**src/rtl/obj_table_pkg.sv**
```systemverilog
`default_nettype none
// ------------------------------------------------------------------
// obj_table_pkg : object word layout, shape/op codes, FSM states
// Rev 1.0
// ------------------------------------------------------------------
package obj_table_pkg;

  localparam int OBJ_BITS    = 66;
  localparam int MAX_ENTRIES = 16;
  localparam int LEN_W       = 6;

  // Object word field positions
  localparam int SHAPE_LSB  = 62;
  localparam int X_LSB      = 52;
  localparam int Y_LSB      = 42;
  localparam int WIDTH_LSB  = 32;
  localparam int HEIGHT_LSB = 22;
  localparam int RADIUS_LSB = 12;
  localparam int COLOR_LSB  = 0;

  localparam logic [11:0] COLOR_BLACK = 12'h000;
  localparam logic [11:0] COLOR_WHITE = 12'hfff;
  localparam logic [11:0] COLOR_RED   = 12'hf00;
  localparam logic [11:0] COLOR_GREEN = 12'h0f0;
  localparam logic [11:0] COLOR_BLUE  = 12'h00f;

  typedef enum logic [3:0] {
    SHAPE_NONE      = 4'd0,
    SHAPE_RECTANGLE = 4'd1,
    SHAPE_CIRCLE    = 4'd2,
    SHAPE_ROUNDRECT = 4'd3
  } shape_e;

  typedef enum logic [1:0] {
    OP_WRITE  = 2'd0,
    OP_CLEAR  = 2'd1,
    OP_COMMIT = 2'd2,
    OP_NOP    = 2'd3
  } cmd_op_e;

  typedef enum logic [1:0] {
    ST_IDLE       = 2'd0,
    ST_CLEAR      = 2'd1,
    ST_WAIT_FRAME = 2'd2
  } state_e;

  function automatic logic [OBJ_BITS-1:0] pack_obj(
    input shape_e      shape,
    input logic [9:0]  x,
    input logic [9:0]  y,
    input logic [9:0]  w,
    input logic [9:0]  h,
    input logic [9:0]  r,
    input logic [11:0] colour
  );
    return {shape, x, y, w, h, r, colour};
  endfunction

endpackage
`default_nettype wire

```
**src/rtl/obj_table_if.sv**
```systemverilog
`default_nettype none
// ------------------------------------------------------------------
// obj_table_if : command bus (valid/ready plus error pulse)
// Rev 1.0
// ------------------------------------------------------------------
interface obj_table_if #(
  parameter int OBJ_WIDTH = 66,
  parameter int LEN_BITS  = 6
);
  logic                 cmd_valid;
  logic                 cmd_ready;
  logic [1:0]           cmd_op;
  logic [LEN_BITS-1:0]  cmd_idx;
  logic [OBJ_WIDTH-1:0] cmd_obj;
  logic                 err;

  modport master (
    output cmd_valid, cmd_op, cmd_idx, cmd_obj,
    input  cmd_ready, err
  );

  modport slave (
    input  cmd_valid, cmd_op, cmd_idx, cmd_obj,
    output cmd_ready, err
  );
endinterface
`default_nettype wire

```
**src/rtl/vsync_fall_sync.sv**
```systemverilog
`default_nettype none
// ------------------------------------------------------------------
// vsync_fall_sync : 2-flop synchronizer with falling-edge pulse
// Rev 1.0
// ------------------------------------------------------------------
module vsync_fall_sync (
  input  logic clk,
  input  logic rst,
  input  logic vsync_in,
  output logic fall
);
  logic sync1_q, sync1_d;
  logic sync2_q, sync2_d;
  logic prev_q,  prev_d;

  always_comb begin
    sync1_d = vsync_in;
    sync2_d = sync1_q;
    prev_d  = sync2_q;
  end

  // Reset high so a low vsync at reset release is not seen as a fall
  always_ff @(posedge clk or posedge rst) begin
    if (rst) begin
      sync1_q <= 1'b1;
      sync2_q <= 1'b1;
      prev_q  <= 1'b1;
    end else begin
      sync1_q <= sync1_d;
      sync2_q <= sync2_d;
      prev_q  <= prev_d;
    end
  end

  assign fall = prev_q & ~sync2_q;
endmodule
`default_nettype wire

```
**src/rtl/obj_table.sv**
```systemverilog
`default_nettype none
// ------------------------------------------------------------------
// obj_table : double-buffered object table, live copy on vsync fall
// Rev 1.0
// ------------------------------------------------------------------
module obj_table
  import obj_table_pkg::*;
#(
  parameter int OBJ_WIDTH = OBJ_BITS,
  parameter int MAX_LEN   = MAX_ENTRIES,
  parameter int LEN_BITS  = LEN_W
) (
  input  logic                           clk,
  input  logic                           rst,
  input  logic                           vsync,
  obj_table_if.slave                     cmd,
  output logic [OBJ_WIDTH*MAX_LEN-1:0]   obj_arr_packed,
  output logic [LEN_BITS-1:0]            arr_len,
  output logic                           commit_done
);
  localparam int                  IDX_W    = $clog2(MAX_LEN);
  localparam logic [LEN_BITS-1:0] LEN_MAX  = LEN_BITS'(MAX_LEN);
  localparam logic [IDX_W-1:0]    LAST_IDX = IDX_W'(MAX_LEN - 1);

  state_e                         state_q, state_d;
  logic [OBJ_WIDTH-1:0]           shadow_q [MAX_LEN];
  logic [OBJ_WIDTH-1:0]           shadow_d [MAX_LEN];
  logic [LEN_BITS-1:0]            shadow_len_q, shadow_len_d;
  logic [LEN_BITS-1:0]            arr_len_q, arr_len_d;
  logic [IDX_W-1:0]               clr_cnt_q, clr_cnt_d;
  logic [OBJ_WIDTH*MAX_LEN-1:0]   live_q, live_d;
  logic [OBJ_WIDTH*MAX_LEN-1:0]   shadow_flat;
  logic                           done_q, done_d;
  logic                           err_q, err_d;
  logic                           vs_fall;
  logic [LEN_BITS-1:0]            idx_plus1;

  vsync_fall_sync u_vsync (
    .clk      (clk),
    .rst      (rst),
    .vsync_in (vsync),
    .fall     (vs_fall)
  );

  for (genvar i = 0; i < MAX_LEN; i++) begin : g_flat
    assign shadow_flat[i*OBJ_WIDTH +: OBJ_WIDTH] = shadow_q[i];
  end

  assign idx_plus1 = cmd.cmd_idx + LEN_BITS'(1);

  always_comb begin
    state_d      = state_q;
    shadow_d     = shadow_q;
    shadow_len_d = shadow_len_q;
    arr_len_d    = arr_len_q;
    clr_cnt_d    = clr_cnt_q;
    live_d       = live_q;
    done_d       = 1'b0;
    err_d        = 1'b0;

    case (state_q)
      ST_IDLE: begin
        if (cmd.cmd_valid) begin
          case (cmd_op_e'(cmd.cmd_op))
            OP_WRITE: begin
              if (cmd.cmd_idx < LEN_MAX) begin
                shadow_d[cmd.cmd_idx[IDX_W-1:0]] = cmd.cmd_obj;
                if (idx_plus1 > shadow_len_q) begin
                  shadow_len_d = idx_plus1;
                end
              end else begin
                err_d = 1'b1;
              end
            end
            OP_CLEAR: begin
              clr_cnt_d = '0;
              state_d   = ST_CLEAR;
            end
            OP_COMMIT: state_d = ST_WAIT_FRAME;
            default: ;
          endcase
        end
      end

      ST_CLEAR: begin
        shadow_d[clr_cnt_q] = '0;
        clr_cnt_d           = clr_cnt_q + IDX_W'(1);
        if (clr_cnt_q == LAST_IDX) begin
          shadow_len_d = '0;
          state_d      = ST_IDLE;
        end
      end

      // Only a fall seen after the commit was accepted is used
      ST_WAIT_FRAME: begin
        if (vs_fall) begin
          live_d    = shadow_flat;
          arr_len_d = shadow_len_q;
          done_d    = 1'b1;
          state_d   = ST_IDLE;
        end
      end

      default: state_d = ST_IDLE;
    endcase
  end

  always_ff @(posedge clk or posedge rst) begin
    if (rst) begin
      state_q      <= ST_IDLE;
      for (int i = 0; i < MAX_LEN; i++) begin
        shadow_q[i] <= '0;
      end
      shadow_len_q <= '0;
      arr_len_q    <= '0;
      clr_cnt_q    <= '0;
      live_q       <= '0;
      done_q       <= 1'b0;
      err_q        <= 1'b0;
    end else begin
      state_q      <= state_d;
      shadow_q     <= shadow_d;
      shadow_len_q <= shadow_len_d;
      arr_len_q    <= arr_len_d;
      clr_cnt_q    <= clr_cnt_d;
      live_q       <= live_d;
      done_q       <= done_d;
      err_q        <= err_d;
    end
  end

  assign cmd.cmd_ready  = (state_q == ST_IDLE);
  assign cmd.err        = err_q;
  assign obj_arr_packed = live_q;
  assign arr_len        = arr_len_q;
  assign commit_done    = done_q;
endmodule
`default_nettype wire

```
**src/flat_wrapper.sv**
```systemverilog
// flat-port wrapper written by rule: the top's interface ports become plain ports
module obj_table_flat import obj_table_pkg::*;
#(
  parameter int OBJ_WIDTH = OBJ_BITS,
  parameter int MAX_LEN   = MAX_ENTRIES,
  parameter int LEN_BITS  = LEN_W
)
  (clk, rst, vsync, obj_arr_packed, arr_len, commit_done, cmd_cmd_valid, cmd_cmd_op, cmd_cmd_idx, cmd_cmd_obj, cmd_cmd_ready, cmd_err);
  obj_table_if #(.OBJ_WIDTH(OBJ_WIDTH), .LEN_BITS(LEN_BITS)) cmd_i ();
  input  logic clk;
  input  logic rst;
  input  logic vsync;
  output logic [OBJ_WIDTH*MAX_LEN-1:0] obj_arr_packed;
  output logic [LEN_BITS-1:0] arr_len;
  output logic commit_done;
  input wire logic [$bits(cmd_i.cmd_valid)-1:0] cmd_cmd_valid;
  input wire logic [$bits(cmd_i.cmd_op)-1:0] cmd_cmd_op;
  input wire logic [$bits(cmd_i.cmd_idx)-1:0] cmd_cmd_idx;
  input wire logic [$bits(cmd_i.cmd_obj)-1:0] cmd_cmd_obj;
  output wire logic [$bits(cmd_i.cmd_ready)-1:0] cmd_cmd_ready;
  output wire logic [$bits(cmd_i.err)-1:0] cmd_err;
  assign cmd_i.cmd_valid = cmd_cmd_valid;
  assign cmd_i.cmd_op = cmd_cmd_op;
  assign cmd_i.cmd_idx = cmd_cmd_idx;
  assign cmd_i.cmd_obj = cmd_cmd_obj;
  assign cmd_cmd_ready = cmd_i.cmd_ready;
  assign cmd_err = cmd_i.err;
  obj_table #(.OBJ_WIDTH(OBJ_WIDTH), .MAX_LEN(MAX_LEN), .LEN_BITS(LEN_BITS)) u_core (.clk(clk), .rst(rst), .vsync(vsync), .cmd(cmd_i), .obj_arr_packed(obj_arr_packed), .arr_len(arr_len), .commit_done(commit_done));
endmodule
```
**config.mk**
```make
export PLATFORM = ihp-sg13g2
export DESIGN_NAME = obj_table_flat
export DESIGN_NICKNAME = d
export VERILOG_FILES = /design/src/rtl/obj_table_pkg.sv /design/src/rtl/obj_table_if.sv /design/src/rtl/vsync_fall_sync.sv /design/src/rtl/obj_table.sv /design/src/flat_wrapper.sv
export SDC_FILE = /design/constraint.sdc
export NUM_CORES = 2
export LEC_CHECK = 0
export BUFFER_PORTS_ARGS = -buffer_cell sg13g2_buf_2
export CAP_MARGIN = 20
export CORE_ASPECT_RATIO = 1.2
export CORE_MARGIN = 17
export CORE_UTILIZATION = 45
export DETAILED_ROUTE_END_ITERATION = 10
export PLACE_DENSITY_LB_ADDON = 0.25
export SLEW_MARGIN = 30
export SYNTH_ARGS = -nofsm -noshare
export SYNTH_HDL_FRONTEND = slang
export SYNTH_SLANG_ARGS = --single-unit
export TNS_END_PERCENT = 20
```
**constraint.sdc**
```tcl
create_clock -name clk -period 62 [get_ports clk]
set_clock_uncertainty 0.05 [all_clocks]
set_input_delay 12.4 -clock clk [delete_from_list [all_inputs] [get_ports clk]]
set_output_delay 12.4 -clock clk [all_outputs]
set_load 0.01 [all_outputs]
```
==> summary.txt <==
Run status
  • Outcome: complete, but fails checks
  • Violated checks: max-fanout violations

Logic synthesis
  • Top cell type's share of synthesized area: 0.6891
  • Post-Syn Area: 151800 sq um
  • Flip-flop and latch count after synthesis: 2135
  • Avg Cell Area, Syn: 24.87 sq um
  • Seq/Total Area, Yosys: 0.6891
  • Cell taking the most area after synthesis: dfrbpq_1
  • Ys Warns: 1
  • Synth top area cells: dfrbpq_1 (69%), mux2_1 (13%), o21ai_1 (6.4%)
  • Post-Synthesis Net Count: 6180
  • Synth cell types: 36
  • Mapped Cells: ~6100

GRT
  • First-pass GRT wire length: 534400 microns
  • Routing usage on Metal2: 0.3011
  • Vias in the first global route: 56855
  • Initial antenna violation count: 5
  • Pin count of the biggest net entering global routing: 17
  • Grt Metal3 use: 0.2100
  • GRT Metal4 Usage: 0.004290
  • Grt ovf: 0
  • GR peak layer: Metal2
  • GRT Total Usage: 0.1269

Worst setup path
  • Req. time, crit path: 62230 ps
  • CP Launch Type: input pin
  • Worst-path fanout max: 8
  • WS Path Type: input pin to async pin
  • Crit end category: async pin
  • Critical Path AT: 15790 ps

Routing
  • Wire length on Metal3: 177900 microns
  • Final ANT Viol Nets: 0
  • Metal2 WL: 197600 microns
  • Drt drc: 0
  • Starting DRT DRC Count: 3647
  • Vias: ~55000
  • Via density: 6.813
  • Iteration count of the initial detailed-routing pass: 5
  • Wire length on Metal4: 12410 microns
  • Drt wl/cell: between 40 and 50 microns
  • Drt total wl: a little under 400000 microns

Power
  • Total power: 3.491 mW
  • Power Dens Cells: 19.58 nW/um^2
  • VDD IR-drop max: 0.6918 mV
  • P_leak: 11140 nW

Placed design
  • Post-DP HPWL: 311700 microns
  • Input/output buffers: 1142
  • Placer Congestion: 0.6339
  • DP Area: 161000 sq um
  • Pre-CTS setup slack: approximately 46000 ps

CTS
  • CTS max path bufs: 4
  • # hold bufs at CTS: 0
  • Post-CTS Resized: 0
  • CTS HTree Levels: 6
  • Clk sinks: 2135
  • TritonCTS buffer count: 348
  • Post-CTS setup buffers: 0
  • CTS tree: built
  • CTS Root Cell: buf_16
  • Skew-Pair Late Insertion Delay: 460 ps
  • Clk slew on worst S/H paths: 20 ps

STA
  • Final hold vios: 0
  • Maximum clock frequency: roughly 64 MHz
  • Rel. slew slack: 0.5500
  • Max Slew Vio Count: 0
  • Period utilization: 0.2510
  • RSZ-0062 raised after global routing: false
  • Final Setup Violations: 0
  • TNS Setup: 0 ps
  • Worst Tran Pin Value: approximately 1100 ps
  • Hold_ws: 141.5 ps
  • Max-fanout violation count: 1
  • Final worst slack: 46440 ps
  • Minimum clock period: 15560 ps

Die
  • I/O pin count: 1143
  • Total core area: 334200 sq um
  • TAP cells: 0
  • Die Width: 564.2 microns
  • Initial core utilization: 0.4541
  • # rows: 167
  • Overall die height: between 600 and 700 microns
  • Full die area: between 300000 and 400000 sq um

Final layout
  • Share of post-route cells with drive strength above 1: 0.1992
  • Commonest non-fill, non-tap cell in the layout: dfrbpq_1
  • Commonest non-fill, non-tap cells in the layout: dfrbpq_1 (2135), buf_2 (1142), nand2_1 (1078)
  • Layout area overhead: 17.49%
  • Post-route design area: 178300 sq um
  • Nets: 8109
  • Inserted Diodes: 0

Flow run
  • Maxcap violations: 0

Min path
  • Hold crit path type: flop to flop
## through the flow
stage          cells    util
2_1_floorplan   6102       -
4_1_cts         8063  0.5335
6_report        8063  0.5335
3_5_place_dp    7681  0.4818
3_3_place_gp    7681  0.4818
5_1_grt         8063  0.5335
## cell usage after synthesis
library cell	instances
dfrbpq_1	2135
nand2_1	1078
o21ai_1	1075
mux2_1	1062
buf_4	180
buf_8	144
buf_1	112
buf_2	108
nand2_2	73
inv_1	19
a22oi_1	16
buf_16	11
nor2_1	11
nand2b_1	9
nor2b_1	9
a221oi_1	7
nand3_1	7
and3_1	5
nand4_1	4
nor2_2	4
or3_1	4
a21oi_1	3
nor2b_2	3
nor3_1	3
xnor2_1	3
and2_1	2
and4_1	2
nand3b_1	2
or2_1	2
or4_1	2
xor2_1	2
a21o_1	1
inv_2	1
nor3_2	1
nor4_1	1
nor4_2	1
## power breakdown
group / internal (mW) / switching, mW
Combinational: 0.0596 / 0.102
Sequential: 1.96 / 0.0393
Clock: 0.893 / 0.428
Total: 2.91 / 0.569
## routing by layer
metal / up-vias / share of wire
Metal3: 1224 / 0.46
Metal5: - / 0.00065
Metal4: 18 / 0.032
Metal1: 26390 / -
Metal2: 27305 / 0.51
## registers in the layout (all words and copies together), names as in the netlist
| name | cells |
|---|---|
| u_core.arr_len | 6 |
| u_core.clr_cnt_q | 4 |
| u_core.cmd.err | 1 |
| u_core.commit_done | 1 |
| u_core.obj_arr_packed | 1056 |
| u_core.shadow_flat | 1056 |
| u_core.shadow_len_q | 6 |
| u_core.state_q | 2 |
| u_core.u_vsync.prev_d | 1 |
| u_core.u_vsync.prev_q | 1 |
| u_core.u_vsync.sync1_q | 1 |
## worst paths after layout
| kind | startpoint | to | slack, ps | cells past startpoint |
|---|---|---|---|---|
| setup / recovery | rst | u_core.shadow_flat[625] | 46440 | 15 |
| hold / removal | u_core.u_vsync.sync1_q | u_core.u_vsync.prev_d | 140 | 0 |
| setup reg to reg | u_core.state_q[1] | u_core.shadow_flat[74] | 58430 | 15 |
| hold reg to reg | u_core.u_vsync.sync1_q | u_core.u_vsync.prev_d | 140 | 0 |
| max in group clk | cmd_cmd_valid | u_core.shadow_flat[74] | 46670 | 15 |
| min in group asynchronous | rst | u_core.obj_arr_packed[13] | 12280 | 2 |
## worst max-delay path, stage by stage
cell and delay, ps:
buf_2 60, inv_1 170, buf_1 240, buf_1 250, buf_1 260, buf_1 260
buf_1 210, buf_1 190, buf_1 240, buf_1 240, buf_1 230, buf_1 250
buf_1 260, buf_1 270, buf_1 230
## cell families after synthesis
| family | after synthesis | synth area share |
|---|---|---|
| xor gates and xnor gates | 5 | 0.0004782 |
| and+or+nand+nor | 1223 | 0.06167 |
| buffers and inverters | 575 | 0.05542 |
| muxes | 1062 | 0.1270 |
| AOI/OAI and AO/OA | 1102 | 0.06633 |
| DFF | 2135 | 0.6891 |
## final cells by class
class	count	area [sq um]
Clock buffer	381	17280
Multi-Input combinational cell	3392	38770
Timing Repair Buffer	2134	17560
Fill cell	16985	155900
Clock inverter	1	5.443
Inverter	20	110.7
Sequential cell	2135	104600
Power figures use the tool's default switching activity.
